[config.mk]
export PLATFORM = asap7
export DESIGN_NAME = iter_alu
export DESIGN_NICKNAME = d
export VERILOG_FILES = /design/src/rtl/iter_alu.sv
export SDC_FILE = /design/constraint.sdc
export NUM_CORES = 1
export LEC_CHECK = 0
export CAP_MARGIN = 5
export CORE_UTILIZATION = 69
export CORNER = BC
export DETAILED_ROUTE_END_ITERATION = 8
export DONT_BUFFER_PORTS = 1
export GPL_TIMING_DRIVEN = 1
export PLACE_DENSITY = 0.88
export SLEW_MARGIN = 5
export SYNTH_ARGS = -nofsm -noshare
export SYNTH_HDL_FRONTEND = slang
export SYNTH_SLANG_ARGS = --single-unit
[constraint.sdc]
# times in ps, capacitances in fF
create_clock -name clk -period 665 [get_ports clk]
set_input_delay 166.25 -clock clk [delete_from_list [all_inputs] [get_ports clk]]
set_output_delay 166.25 -clock clk [all_outputs]
set_load 2 [all_outputs]
[src/rtl/iter_alu.sv]
// Iterative W-bit ALU: add/sub, radix-2 Booth multiply, restoring divide, signed or unsigned.
// Latency from accept edge to done: add/sub and divide-by-zero 2 cycles, mul/div W+2 cycles.
// Accepts start only while idle; start and operand changes while busy or in the done cycle are ignored.
// Optional macro ITER_ALU_SAT_EN: add/sub saturate on overflow instead of wrapping.
module iter_alu #(
    parameter int W = 8
) (
    input  logic         clk,
    input  logic         rst,
    input  logic         start,
    input  logic [1:0]   op,
    input  logic         sign,
    input  logic [W-1:0] a,
    input  logic [W-1:0] b,
    output logic         busy,
    output logic         done,
    output logic [W-1:0] result_lo,
    output logic [W-1:0] result_hi,
    output logic         ovf,
    output logic         dz
);

    localparam int CW = $clog2(W + 1);

    localparam logic [1:0] OP_ADD = 2'b00;
    localparam logic [1:0] OP_SUB = 2'b01;
    localparam logic [1:0] OP_MUL = 2'b10;

    typedef enum logic [2:0] {
        S_IDLE,
        S_ADDSUB,
        S_MUL,
        S_DIV,
        S_FIN
    } state_t;

    state_t         state_q, state_d;
    logic [1:0]     op_q, op_d;
    logic           sign_q, sign_d;
    logic [W-1:0]   a_q, a_d;
    logic [W-1:0]   b_q, b_d;
    logic [CW-1:0]  cnt_q, cnt_d;
    logic [W:0]     acc_q, acc_d;     // Booth accumulator / division partial remainder
    logic [W:0]     mq_q, mq_d;       // Booth multiplier / division quotient (low W bits)
    logic           qm1_q, qm1_d;     // Booth q[-1] bit
    logic           dzp_q, dzp_d;     // divide-by-zero pending for this operation
    logic [W-1:0]   res_lo_q, res_lo_d;
    logic [W-1:0]   res_hi_q, res_hi_d;
    logic           ovf_q, ovf_d;
    logic           dz_q, dz_d;

    logic [W-1:0]   as_lo, as_hi;
    logic           as_ovf;
    logic [W:0]     as_ext_a, as_ext_b, as_sum;

    logic [W:0]     mcand, booth_sum, booth_acc, booth_mq;
    logic           booth_qm1;
    logic [W-1:0]   mul_lo, mul_hi;
    logic           mul_ovf;

    logic [W-1:0]   abs_b, in_abs_a;
    logic [W:0]     div_sh_r, div_acc, div_mq;
    logic [W+1:0]   div_trial;
    logic           q_neg, r_neg;
    logic [W-1:0]   div_lo, div_hi;
    logic           div_ovf;

    // Add/sub: one (W+1)-bit sum gives the carry/borrow (unsigned) or the true sign (signed).
    always_comb begin
        as_ext_a = {sign_q & a_q[W-1], a_q};
        as_ext_b = {sign_q & b_q[W-1], b_q};
        as_sum   = (op_q == OP_SUB) ? (as_ext_a - as_ext_b) : (as_ext_a + as_ext_b);
        as_lo    = as_sum[W-1:0];
        if (sign_q) begin
            as_hi  = {W{as_sum[W]}};
            as_ovf = as_sum[W] ^ as_sum[W-1];
        end else begin
            as_hi  = {{(W-1){1'b0}}, as_sum[W]};
            as_ovf = as_sum[W];
        end
`ifdef ITER_ALU_SAT_EN
        if (as_ovf) begin
            if (sign_q) begin
                as_lo = as_sum[W] ? {1'b1, {(W-1){1'b0}}} : {1'b0, {(W-1){1'b1}}};
                as_hi = {W{as_lo[W-1]}};
            end else begin
                as_lo = (op_q == OP_SUB) ? {W{1'b0}} : {W{1'b1}};
                as_hi = {W{1'b0}};
            end
        end
`endif
    end

    // Booth step on (W+1)-bit operands; product taken from the post-step values so the
    // final step's result is captured on the same edge that enters FIN.
    always_comb begin
        mcand = {sign_q & a_q[W-1], a_q};
        case ({mq_q[0], qm1_q})
            2'b01:   booth_sum = acc_q + mcand;
            2'b10:   booth_sum = acc_q - mcand;
            default: booth_sum = acc_q;
        endcase
        booth_acc = {booth_sum[W], booth_sum[W:1]};
        booth_mq  = {booth_sum[0], mq_q[W:1]};
        booth_qm1 = mq_q[0];
        mul_lo    = booth_mq[W-1:0];
        mul_hi    = {booth_acc[W-2:0], booth_mq[W]};
        mul_ovf   = sign_q ? (mul_hi != {W{mul_lo[W-1]}}) : (mul_hi != {W{1'b0}});
    end

    // Restoring divide step on magnitudes, plus sign correction of the finished quotient/remainder.
    always_comb begin
        in_abs_a  = (sign && a[W-1]) ? -a : a;
        abs_b     = (sign_q && b_q[W-1]) ? -b_q : b_q;
        div_sh_r  = {acc_q[W-1:0], mq_q[W-1]};
        div_trial = {1'b0, div_sh_r} - {2'b00, abs_b};
        div_acc   = div_trial[W+1] ? div_sh_r : div_trial[W:0];
        div_mq    = {1'b0, mq_q[W-2:0], ~div_trial[W+1]};
        q_neg     = sign_q & (a_q[W-1] ^ b_q[W-1]);
        r_neg     = sign_q & a_q[W-1];
        div_lo    = q_neg ? -mq_q[W-1:0] : mq_q[W-1:0];
        div_hi    = r_neg ? -acc_q[W-1:0] : acc_q[W-1:0];
        // Only -2^(W-1) / -1 yields a positive magnitude of 2^(W-1).
        div_ovf   = sign_q & ~q_neg & mq_q[W-1];
    end

    // Control FSM: operand capture, per-state iteration, result capture on entry to FIN.
    always_comb begin
        state_d  = state_q;
        op_d     = op_q;
        sign_d   = sign_q;
        a_d      = a_q;
        b_d      = b_q;
        cnt_d    = cnt_q;
        acc_d    = acc_q;
        mq_d     = mq_q;
        qm1_d    = qm1_q;
        dzp_d    = dzp_q;
        res_lo_d = res_lo_q;
        res_hi_d = res_hi_q;
        ovf_d    = ovf_q;
        dz_d     = dz_q;
        case (state_q)
            S_IDLE: begin
                if (start) begin
                    op_d   = op;
                    sign_d = sign;
                    a_d    = a;
                    b_d    = b;
                    cnt_d  = '0;
                    acc_d  = '0;
                    qm1_d  = 1'b0;
                    dzp_d  = 1'b0;
                    mq_d   = '0;
                    if (op == OP_ADD || op == OP_SUB) begin
                        state_d = S_ADDSUB;
                    end else if (op == OP_MUL) begin
                        mq_d    = {sign & b[W-1], b};
                        state_d = S_MUL;
                    end else begin
                        mq_d    = {1'b0, in_abs_a};
                        dzp_d   = (b == '0);
                        state_d = S_DIV;
                    end
                end
            end
            S_ADDSUB: begin
                res_lo_d = as_lo;
                res_hi_d = as_hi;
                ovf_d    = as_ovf;
                dz_d     = 1'b0;
                state_d  = S_FIN;
            end
            S_MUL: begin
                // W+1 steps, one per bit of the extended multiplier.
                acc_d = booth_acc;
                mq_d  = booth_mq;
                qm1_d = booth_qm1;
                cnt_d = cnt_q + CW'(1);
                if (cnt_q == CW'(W)) begin
                    res_lo_d = mul_lo;
                    res_hi_d = mul_hi;
                    ovf_d    = mul_ovf;
                    dz_d     = 1'b0;
                    state_d  = S_FIN;
                end
            end
            S_DIV: begin
                // Divide-by-zero spends one cycle here with no iterations so its timing
                // matches add/sub; otherwise W quotient bits then one sign-fix cycle.
                if (dzp_q) begin
                    res_lo_d = {W{1'b1}};
                    res_hi_d = a_q;
                    ovf_d    = 1'b0;
                    dz_d     = 1'b1;
                    state_d  = S_FIN;
                end else if (cnt_q == CW'(W)) begin
                    res_lo_d = div_lo;
                    res_hi_d = div_hi;
                    ovf_d    = div_ovf;
                    dz_d     = 1'b0;
                    state_d  = S_FIN;
                end else begin
                    acc_d = div_acc;
                    mq_d  = div_mq;
                    cnt_d = cnt_q + CW'(1);
                end
            end
            S_FIN: begin
                state_d = S_IDLE;
            end
            default: begin
                state_d = S_IDLE;
            end
        endcase
    end

    // State and result registers; reset aborts any operation and clears outputs.
    always_ff @(posedge clk) begin
        if (rst) begin
            state_q  <= S_IDLE;
            op_q     <= '0;
            sign_q   <= 1'b0;
            a_q      <= '0;
            b_q      <= '0;
            cnt_q    <= '0;
            acc_q    <= '0;
            mq_q     <= '0;
            qm1_q    <= 1'b0;
            dzp_q    <= 1'b0;
            res_lo_q <= '0;
            res_hi_q <= '0;
            ovf_q    <= 1'b0;
            dz_q     <= 1'b0;
        end else begin
            state_q  <= state_d;
            op_q     <= op_d;
            sign_q   <= sign_d;
            a_q      <= a_d;
            b_q      <= b_d;
            cnt_q    <= cnt_d;
            acc_q    <= acc_d;
            mq_q     <= mq_d;
            qm1_q    <= qm1_d;
            dzp_q    <= dzp_d;
            res_lo_q <= res_lo_d;
            res_hi_q <= res_hi_d;
            ovf_q    <= ovf_d;
            dz_q     <= dz_d;
        end
    end

    assign busy      = (state_q != S_IDLE);
    assign done      = (state_q == S_FIN);
    assign result_lo = res_lo_q;
    assign result_hi = res_hi_q;
    assign ovf       = ovf_q;
    assign dz        = dz_q;

endmodule

Word level (Yosys, flattened, before mapping)
Index checks and enable logic that the tools add are counted.

Register bits: 64. Bits in latches: 0. Memory bits (writable): 0. ROM bits: 0. Bits of input ports: 22. Output and inout port bits: 20. Word-level logic and storage cells: 114. Memories: 0.

$add $sub $neg: 10. Multipliers: 0. Divide/modulo/power cells: 0. Magnitude comparators: 0. Equality and inequality tests: 16. Shifts and indexed selects: 0. Muxes and demuxes: 49. Bitwise logic cells: 10. Reductions and logical operators: 15.

Operators with widths (count): $mux W9 (10); $mux W8 (11); $pmux W9 S3 (2); $pmux W8 S3 (2); $neg A8 Y8 (4); $add A9 B9 Y9 (2); $pmux W9 S2 (1); $sub A9 B9 Y9 (2); $mux W4 (3); $pmux W3 S4 (1); $pmux W4 S3 (1); $mux W1 (11); $sub A9 B8 Y10 (1); $mux W3 (3); $reduce_bool A3 Y1 (3); $logic_not A8 Y1 (1); $ne A2 B2 Y1 const B (4); $ne A8 B8 Y1 (1); $reduce_bool A8 Y1 (1); $and A1 B1 Y1 (6); $eq A2 B1 Y1 const B (3); $eq A3 B2 Y1 const B (2); $pmux W1 S3 (2); $add A4 B1 Y4 const B (1); other kinds (17) (22).

Depth between registers and ports, before layout
Gate-level depths: netlist of run 1.

Word-level depth: 8. Depth in mapped cells: 20. Mapped depth without buffers: 18.

Worst setup path after synthesis of run 1
No wires, ideal clock.

Path kind: register to register. Start: register sign_q. End: register acc_q[3]. Setup time: 15.1 ps. Data arrival time: 426.4 ps. Path slack: 223.5 ps. Cell stages (with the launch flop): 20. Buffers on the path: 3. Clock period less this slack: 441.5 ps. Path through: DFFHQNx1 > BUFx2 > BUFx2 > OR3x1 > XNOR2x2 > FAx1 > INVx1 > OA21x2 > AOI21x1 > MAJx2 > MAJx2 > MAJx2 > FAx1 > FAx1 > NAND2x1 > BUFx2 > AND2x2 > XNOR2x2 > OAI22x1 > OA21x2.

Cells in the longest elaborated chain, start to end: 7.

RTL lines: start: declaration (RTL line 39) `logic sign_q, sign_d;`; start signal: assignment (RTL line 238) `sign_q <= sign_d;`; $logic_and A1 B1 Y1 (RTL line 114) `abs_b = (sign_q && b_q[W-1]) ? -b_q : b_q;`; $mux W8 (RTL line 114); $sub A9 B8 Y10 (RTL line 116) `div_trial = {1'b0, div_sh_r} - {2'b00, abs_b};`; $mux W9 (RTL line 117) `div_acc = div_trial[W+1] ? div_sh_r : div_trial[W:0];`; $mux W9 (RTL line 197) `end else if (cnt_q == CW'(W)) begin`; $mux W9 (RTL line 191) `if (dzp_q) begin`; $pmux W9 S3 (RTL line 143) `case (state_q)`; end signal: assignment (RTL line 227) `acc_q <= '0;`; end signal: assignment (RTL line 242) `acc_q <= acc_d;`; end: declaration (RTL line 43) `logic [W:0] acc_q, acc_d;`.

Every way passes these cells. The select of a mux whose other input is x is not followed. A chain may end at the register's enable or synchronous reset.

Final worst setup path of run 1
Start: register sign_q. End: register acc_q[5].

Same word-level chain as after synthesis.

==> flow_summary.toml, run 1 <==
[place]
numPortBuffers = 0
finalWeightedCongestion = 0.646
dp.final_hpwl_um = 1390
placed_area_sq_um = 82.1
place_ws_ps = 192

[timing]
fin_crit_ps = 472
setup_viol = 0
finalHoldViolCount = 0
fin_ws_ps = 193
fmax_mhz = 2120
tightest_slew_ps = 193
clock_skew_ps = 3.34
drv_slew = 0
tns_ps = 0
fin_crit_sh_pct = 70.9
rsz0062_at_grt = "no"
relSlewSlack_pct = 39.6

[global_route]
grt_pass1_wl_um = 2820
grt.overflow.total = 0
grt_pass1_vias = 5675
gr-usage-all-layers_pct = 13.1
grt_max_degree = 41

[die]
die_w_um = 13.1
start_util_pct = 71.1
num_rows = 40
core_sq_um = 119
die_area_sq_um = 171
fp.dieH_um = 13.1
ios = 42

[yosys]
synth_comb_area_leader = "compound AO/OA/AOI/OAI gates"
synth_ff_type = "DFFHQNx1"
netlist_top_cells_area = "DFFHQNx1 (22%), OA211x2 (7.6%), XNOR2x2 (6.6%)"
synth_compound_area_share_pct = 32.3
ys.warnings.count = 1
synthCells = 695
ys_async_sr_fraction_pct = 0
yosysTopAreaCellShare_pct = 22.1
synthDistinctLibCells = 47
ys_seq_area_share_pct = 22.1
synth_fp_nets = 729
netlist.top_cell.by_area = "DFFHQNx1"
synth_seq_cells = 64
netlist_area_sq_um = 84.6
yosys.area_share.simple_pct = 20.4
synthAdderAreaFrac_pct = 3.67
synth-xor-area-share_pct = 12.2
postSynthAreaPerCell_sq_um = 0.122

[cts]
root_buffer = "BUFx4"
path_clk_slew_ps = 16
cts_setup_buffers = 0
cts_buffers = 9
cts_htree_levels = 3
cts.repair.resized = 0
cts_tree = "done"
cts_sinks = 64
holdBufCountCts = 0
clk_latency_ps = 48
clock_path_buffers = 2

[worst_setup_path]
cpLargestDelayFamily = "adder cells"
end_kind = "flop"
cp_data_arrival_time_ps = 517
path_cells = "OR3x1, XNOR2x2, FAx1, INVx1, OA21x2, AOI21x1, MAJx2, MAJx2, MAJx2, FAx1, FAx1, NAND2x1, AND2x2, XNOR2x2, AO221x1, OA211x2"
critPathLaunchType = "flop"
crit_slowest_cell = "DFFHQNx1"
max_stage_delay_ps = 85
worstPathMaxFanout = 22
cp_num_buf_inv = 1
path_class = "reg2reg"
cp.required_ps = 711

[power_and_ir_drop]
p_sw_w = 0.000388
p_int_w = 0.000556
swShare_pct = 41.1
p_leak_nw = 53.8
seqPwrFrac_pct = 26.7
share_comb_of_total_power_pct = 60.2
peakVddDrop_uv = 5930
clock_power_share_pct = 13.1
powerDensity_nw_per_um2 = 11200

[route]
via_per_inst = 8.73
drc = 0
dr_total_vias = 6374
wl_per_cell_um = 2.48
wirelength_um = 1810
drtPass1Iterations = 4
drtAntennaViolNets = 0
drt_iter0_markers = 191

[hold_path]
min_path_type = "reg2reg"

[final_layout]
mostFrequentLayoutCells = "INVx1 (68), DFFHQNx1 (64), OA211x2 (55), NAND2x1 (52), AO21x1 (51)"
drive_gt1_share_pct = 34.9
area_delta_synth_final_pct = -0.621
fin_area_sq_um = 84.0
final_common_cell = "INVx1"
fin_nets = 681
num_antenna_cells = 0

[outcome]
outcome = "finished clean"

[flow_run]
drv_cap = 0
==> metal layers <==
metal	vias to the layer above	wire length, um	track usage, %
M1	2326	-	-
M2	3508	600	29.0
M3	494	932	27.4
M4	46	238	4.19
M5	0	40	3.02
M6	0	0	0
M7	-	0	0
==> power groups by stage <==
stage          clock network, W  registers (W)  logic, W
2_1_floorplan                 0       0.000222  0.000562
3_3_place_gp                  0       0.000255  0.000554
3_5_place_dp                  0       0.000256  0.000563
4_1_cts                0.000124       0.000251  0.000564
5_1_grt                0.000128       0.000254  0.000587
6_report               0.000124       0.000252  0.000568
==> cells in the mapped netlist (5+ instances only) <==
| library cell | instances |
|---|---|
| INVx1 | 68 |
| DFFHQNx1 | 64 |
| OA211x2 | 55 |
| NAND2x1 | 52 |
| AO21x1 | 51 |
| BUFx2 | 48 |
| XNOR2x2 | 35 |
| OA21x2 | 33 |
| OR3x1 | 31 |
| XOR2x2 | 24 |
| AND2x2 | 23 |
| AND3x1 | 22 |
| NOR2x1 | 20 |
| OR2x2 | 18 |
| AOI21x1 | 17 |
| AO221x1 | 12 |
| FAx1 | 12 |
| OAI21x1 | 12 |
| AOI211x1 | 10 |
| OR4x1 | 10 |
| AOI221x1 | 9 |
| AND4x1 | 7 |
| AO32x1 | 5 |
| MAJx2 | 5 |
==> final timing paths <==
kind	slack (ps)	depth (start not counted)	start	to
worst max register to register	193	16	sign_q	acc_q[5]
worst min register to register	41	1	result_lo[3]	result_lo[3]
worst max-delay path	193	16	sign_q	acc_q[5]
worst min-delay path	41	1	result_lo[3]	result_lo[3]
==> cell families after synthesis <==
family | Yosys count
flip-flops | 64
AND/OR/NAND/NOR | 192
buffers and inverters | 129
AO/OA/AOI/OAI | 229
XOR/XNOR | 64
adder cells (fa/ha/maj) | 17
==> cell type report <==
class                   count  area, sq um
clock buffers              13         1.82
clock inverters             1       0.0729
fillers                   632         34.9
inverters                  70         3.09
multi-input cells         502         58.1
flip-flops and latches     64         18.7
well taps                  80         2.33
==> stage by stage <==
step                      util [%]  instances  hold slack, ps  total power (W)
final                         70.6        730            40.6         0.000944
after global routing          70.6        730            41.9         0.000969
after CTS                     70.6        730            40.9         0.000939
after detailed placement      69.0        716            40.1         0.000819
after global placement        69.0        716            39.9         0.000809
after floorplan                  -        695            39.0         0.000785
==> registers in the layout, summed over array words and instances, names as in the netlist <==
register / flops
sign_q: 1
mq_q: 9
state_q: 3
qm1_q: 1
acc_q: 9
a_q: 8
result_hi: 8
dzp_q: 1
cnt_q: 4
op_q: 2
ovf: 1
dz: 1
result_lo: 8
b_q: 8
Power figures use the tool's default switching activity.
==> run 2, diff against run 1 <==
--- a/config.mk
+++ b/config.mk
@@ -6,12 +6,12 @@
 export NUM_CORES = 1
 export LEC_CHECK = 0
 export CAP_MARGIN = 5
-export CORE_UTILIZATION = 69
+export CORE_UTILIZATION = 58
 export CORNER = BC
 export DETAILED_ROUTE_END_ITERATION = 8
 export DONT_BUFFER_PORTS = 1
 export GPL_TIMING_DRIVEN = 1
-export PLACE_DENSITY = 0.88
+export PLACE_DENSITY = 0.79
 export SLEW_MARGIN = 5
 export SYNTH_ARGS = -nofsm -noshare
 export SYNTH_HDL_FRONTEND = slang
==> constraint.sdc (replaced) <==
# times in ps, capacitances in fF
create_clock -name clk -period 400 [get_ports clk]
set_input_delay 100 -clock clk [delete_from_list [all_inputs] [get_ports clk]]
set_output_delay 100 -clock clk [all_outputs]
set_load 2 [all_outputs]
==> run 2 against run 1 <==
Net effect:
- first-iteration DRC count is 18% higher
- maximum frequency is 21% higher
- critical path depth is 1 higher
- via count is 0.99% higher
- cell area is 3.3% higher
- core utilization is 9.9 points lower
- power is 76% higher
==> flow_summary.toml, run 2 (same netlist as run 1, synthesis figures left out) <==
[outcome]
outcome = "finished clean"

[cts]
root_buffer = "BUFx4"
path_clk_slew_ps = 17
clk_latency_ps = 49
holdBufCountCts = 0
clock_path_buffers = 2
cts_htree_levels = 3
cts_tree = "done"
cts.repair.resized = 0
cts_buffers = 9
cts_sinks = 64
cts_setup_buffers = 0

[worst_setup_path]
path_class = "reg2reg"
path_cells = "AO21x1, XNOR2x2, FAx1, INVx1, FAx1, INVx1, FAx1, NAND2x1, AOI211x1, OR4x1, AO32x1, AND3x1, AOI221x1, AND5x1, AO221x1, AOI221x1, AO21x2"
reg2reg_depth = 17
r2r_start = "a_q[0]"
worstPathMaxFanout = 7
max_stage_delay_ps = 54
cpMostUsedCell = "FAx1"
end_kind = "flop"
critPathLaunchType = "flop"
critPathLaunch = "a_q[0]"
cp_data_arrival_time_ps = 436
crit_slowest_cell = "DFFHQNx2"
cp.required_ps = 446

[route]
dr_total_vias = 6437
via_per_inst = 8.46
drt_iter0_markers = 225
wl_m4_um = 260
wirelength_um = 1880
drc = 0
m2Wirelength_um = 655
drtPass1Iterations = 4
wl_m3_um = 927
drtAntennaViolNets = 0
wl_per_cell_um = 2.47

[final_layout]
mostFrequentLayoutCells = "INVx1 (68), DFFHQNx1 (63), OA211x2 (55), NAND2x1 (52), AO21x1 (51)"
fin_nets = 702
top_regs = "acc_q: 9 flops, mq_q: 9 flops"
drive_gt1_share_pct = 37.3
fin_area_sq_um = 86.8
num_antenna_cells = 0
fillerInstances = 725
final_common_cell = "INVx1"
area_delta_synth_final_pct = 2.69
register_area_sq_um = 18.7
multi_input_area_sq_um = 58.1

[global_route]
grt_pass1_vias = 5706
grt_max_degree = 41
grt_pass1_wl_um = 2940
gr-usage-all-layers_pct = 11.8
grt.overflow.total = 0

[timing]
relSlewSlack_pct = 38.9
clock_skew_ps = 3.51
rsz0062_at_grt = "no"
fmax_mhz = 2560
setup_viol = 0
fin_crit_ps = 390
drv_slew = 0
fin_ws_ps = 9.98
tightest_slew_ps = 196
tns_ps = 0
fin_crit_sh_pct = 97.5
finalHoldViolCount = 0

[place]
place_ws_ps = 5.81
placed_area_sq_um = 84.3
finalWeightedCongestion = 0.605
dp.final_hpwl_um = 1450
numPortBuffers = 0

[power_and_ir_drop]
powerDensity_nw_per_um2 = 19100
peakVddDrop_uv = 4300
p_leak_nw = 56.6

[die]
core_sq_um = 143
ios = 42
die_w_um = 14.1
die_area_sq_um = 198
num_rows = 44
start_util_pct = 59.1
fp.dieH_um = 14.1

[hold_path]
min_path_type = "reg2reg"
hp-start = "result_lo[0]"
hold_path_depth = 1

[flow_run]
drv_cap = 0
-- run 2: worst paths after layout --
| check | to | slack, ps |
|---|---|---|
| hold reg to reg | result_lo[0] | 40 |
| setup / recovery | ovf | 10 |
| hold / removal | result_lo[0] | 40 |
| setup reg to reg | ovf | 10 |
-- run 2: final cells by class --
class	instances	area share, %
tap	88	2.96
sequential	64	21.5
clock inverter	3	0.319
inverter	70	3.58
timing repair buffer	21	2.12
clock buffer	13	2.60
multi-input combinational	502	66.9
-- run 2: per-stage QoR --
step           utilization, %  total power [W]  instances  hold WS (ps)
2_1_floorplan               -          0.00132        695          39.0
3_3_place_gp             58.9          0.00139        745          40.1
3_5_place_dp             58.9          0.00140        745          40.1
4_1_cts                  60.7          0.00165        761          40.6
5_1_grt                  60.7          0.00171        761          41.0
6_report                 60.7          0.00166        761          40.2
-- run 2: routing by layer --
layer	track usage [%]	up-vias	share of wire, %
M1	-	2371	-
M2	27.4	3510	35
M3	23.8	517	49
M4	3.60	39	14
M5	2.64	0	2.0
M6	0	0	0
M7	0	-	0
-- run 2: power by group --
| group | total, W | internal (W) | leakage [nW] | switching [W] |
|---|---|---|---|---|
| Clock | 0.000259 | 0.000158 | 2.27 | 0.000101 |
| Combinational | 0.000997 | 0.000509 | 43.9 | 0.000488 |
| Sequential | 0.000403 | 0.000326 | 10.4 | 0.0000774 |
| Total | 0.00166 | 0.000993 | 56.6 | 0.000666 |
-- run 2: critical path: cells and delay by family, from the launching register on --
family | cells | cell delay, ps
AOI/OAI and AO/OA | 7 | 125
and+or+nand+nor | 4 | 93
adders and majority gates | 3 | 61
DFF | 1 | 54
buffers and inverters | 2 | 31
xor gates and xnor gates | 1 | 22
==> run 3, diff against run 2 <==
--- a/config.mk
+++ b/config.mk
@@ -12,6 +12,7 @@
 export DONT_BUFFER_PORTS = 1
 export GPL_TIMING_DRIVEN = 1
 export PLACE_DENSITY = 0.79
+export SETUP_SLACK_MARGIN = 10.0
 export SLEW_MARGIN = 5
 export SYNTH_ARGS = -nofsm -noshare
 export SYNTH_HDL_FRONTEND = slang
==> run 3 against run 2 <==
Net effect:
- count of clock-buffer cells in the layout grew 1
- die area is the same
- first-iteration DRC count shrank 32%
- highest routed layer is now M7
- cell area grew 1.3%
- clock skew grew 0.86 ps
- combinational power is essentially flat
- hold slack gained 0.60 ps
- critical path depth is the same
- critical endpoint unchanged
- sequential power shrank 1%
==> flow_summary.toml, run 3 (same netlist as run 1, synthesis figures left out) <==
[worst_setup_path]
end_kind = "flop"
cp_data_arrival_time_ps = 428
worstSetupPathDepth = 17
reg2reg_depth = 17
max_stage_delay_ps = 49
critPathLaunchType = "flop"
cp_num_buf_inv = 2
path_cells = "BUFx6f, AND2x4, AO21x1, XNOR2x2, FAx1, INVx1, FAx1, NAND2x1, AOI211x1, OR4x1, AO32x1, AND3x1, AOI221x1, AND5x1, AO221x1, AOI221x1, AO21x2"
r2r_start = "a_q[0]"
cp.required_ps = 445
path_class = "reg2reg"
crit_slowest_cell = "DFFHQNx2"
worstPathMaxFanout = 4
r2r_end = "ovf"
cpLargestDelayFamily = "compound AO/OA/AOI/OAI gates"
r2r_setup_slack_ps = 18

[timing]
fin_crit_sh_pct = 95.6
clock_skew_ps = 4.36
fmax_mhz = 2620
tns_ps = 0
setup_viol = 0
tightest_slew_ps = 188
finalHoldViolCount = 0
holdWs_ps = 40.8
rsz0062_at_grt = "yes"
fin_crit_ps = 382
relSlewSlack_pct = 41.2
drv_slew = 0
fin_ws_ps = 17.6

[place]
dp.final_hpwl_um = 1480
finalWeightedCongestion = 0.604
place_ws_ps = 5.49
numPortBuffers = 0

[cts]
holdBufCountCts = 0
path_clk_slew_ps = 17
cts_htree_levels = 3
cts_tree = "done"
clock_path_buffers = 2
root_buffer = "BUFx4"
cts_sinks = 64
cts_buffers = 9
clk_latency_ps = 50

[route]
via_per_inst = 8.38
wl_m4_um = 257
drc = 0
drt_iter0_markers = 152
drtPass1Iterations = 4
wirelength_um = 1930
dr_total_vias = 6480
drtAntennaViolNets = 0
m2Wirelength_um = 651
wl_m3_um = 971
wl_per_cell_um = 2.49

[global_route]
gr-usage-all-layers_pct = 11.9
grt_pass1_vias = 5789
grtUsagem4_pct = 4.33
grt_max_degree = 41
grt_use_m2_pct = 26.0
m3_usage_pct = 24.4
grt_pass1_wl_um = 2950
grt.overflow.total = 0
busiest_layer = "M2"

[final_layout]
mostFrequentLayoutCells = "INVx1 (68), DFFHQNx1 (63), OA211x2 (55), NAND2x1 (52), AO21x1 (51)"
fin_nets = 714
area_delta_synth_final_pct = 4.03
fillerInstances = 711
final_common_cell = "INVx1"
multi_input_area_sq_um = 58.2
top_regs = "acc_q: 9 flops, mq_q: 9 flops"
num_antenna_cells = 0
register_area_sq_um = 18.7
drive_gt1_share_pct = 38.4
utilization_pct = 61.5

[die]
core_sq_um = 143
die_area_sq_um = 198
num_rows = 44
fp.dieH_um = 14.1
die_w_um = 14.1
start_util_pct = 59.1
ios = 42

[power_and_ir_drop]
total_power_w = 0.00168
p_leak_nw = 57.9
powerDensity_nw_per_um2 = 19100
peakVddDrop_uv = 4120

[flow_run]
drv_cap = 0

[hold_path]
min_path_type = "reg2reg"
hp-start = "result_lo[4]"
hold_path_end = "result_lo[4]"
hold_path_depth = 1

[outcome]
outcome = "finished clean"
## run 3: cell types whose count changed in the layout (fill, tap and decap cells not counted), sizes merged
cell | previous run | this run
BUF | 34 | 47
INV | 73 | 72
## run 3: how the worst max path moves through the flow
stage                to   start  slack, ps
2_1_floorplan  acc_q[3]  sign_q        -28
3_3_place_gp   acc_q[7]  a_q[0]         14
3_5_place_dp   acc_q[4]  sign_q          5
4_1_cts             ovf  a_q[0]         11
5_1_grt        acc_q[7]  a_q[0]          8
6_report            ovf  a_q[0]         18
## run 3: stage by stage
| step | instances | cell area (sq um) |
|---|---|---|
| 2_1_floorplan | 695 | 85.0 |
| 3_3_place_gp | 748 | 84.5 |
| 3_5_place_dp | 748 | 84.5 |
| 4_1_cts | 764 | 86.9 |
| 5_1_grt | 773 | 88.0 |
| 6_report | 773 | 88.0 |
## run 3: cell type report
class                   count  share of cell area [%]
clock buffers              14                    2.52
inverters                  70                    3.53
clock inverters             2                   0.166
well taps                  88                    2.92
flip-flops and latches     64                    21.2
multi-input cells         502                    66.1
repair buffers             33                    3.51
## run 3: layer usage
| layer | part of all wire [%] | up-vias |
|---|---|---|
| M6 | 0 | 2 |
| M5 | 2.3 | 2 |
| M2 | 34 | 3526 |
| M7 | 0.052 | - |
| M3 | 50 | 511 |
| M4 | 13 | 46 |
| M1 | - | 2393 |
## run 3: where the power goes
group / switching, W / leakage (nW) / internal, W / total [W]
combinational: 0.000502 / 45.5 / 0.000533 / 0.00103
clock: 0.0000958 / 2.05 / 0.000148 / 0.000244
sequential: 0.0000726 / 10.4 / 0.000326 / 0.000398
## run 3: worst register-to-register path: stages (launching register included)
cell and delay [ps]:
DFFHQNx2 49, BUFx6f 17, AND2x4 14, AO21x1 16, XNOR2x2 23, FAx1 18
INVx1 14, FAx1 26, NAND2x1 20, AOI211x1 11, OR4x1 28, AO32x1 26
AND3x1 18, AOI221x1 15, AND5x1 31, AO221x1 20, AOI221x1 12, AO21x2 21
## run 3: what timing repair did
| action | 4_1_cts | 5_1_grt |
|---|---|---|
| gates resized for setup | 0 | 5 |
| pin swaps | 1 | 19 |
| hold endpoints to repair | 0 | 0 |
| setup endpoints to repair | 2 | 5 |
| setup buffers | 0 | 9 |
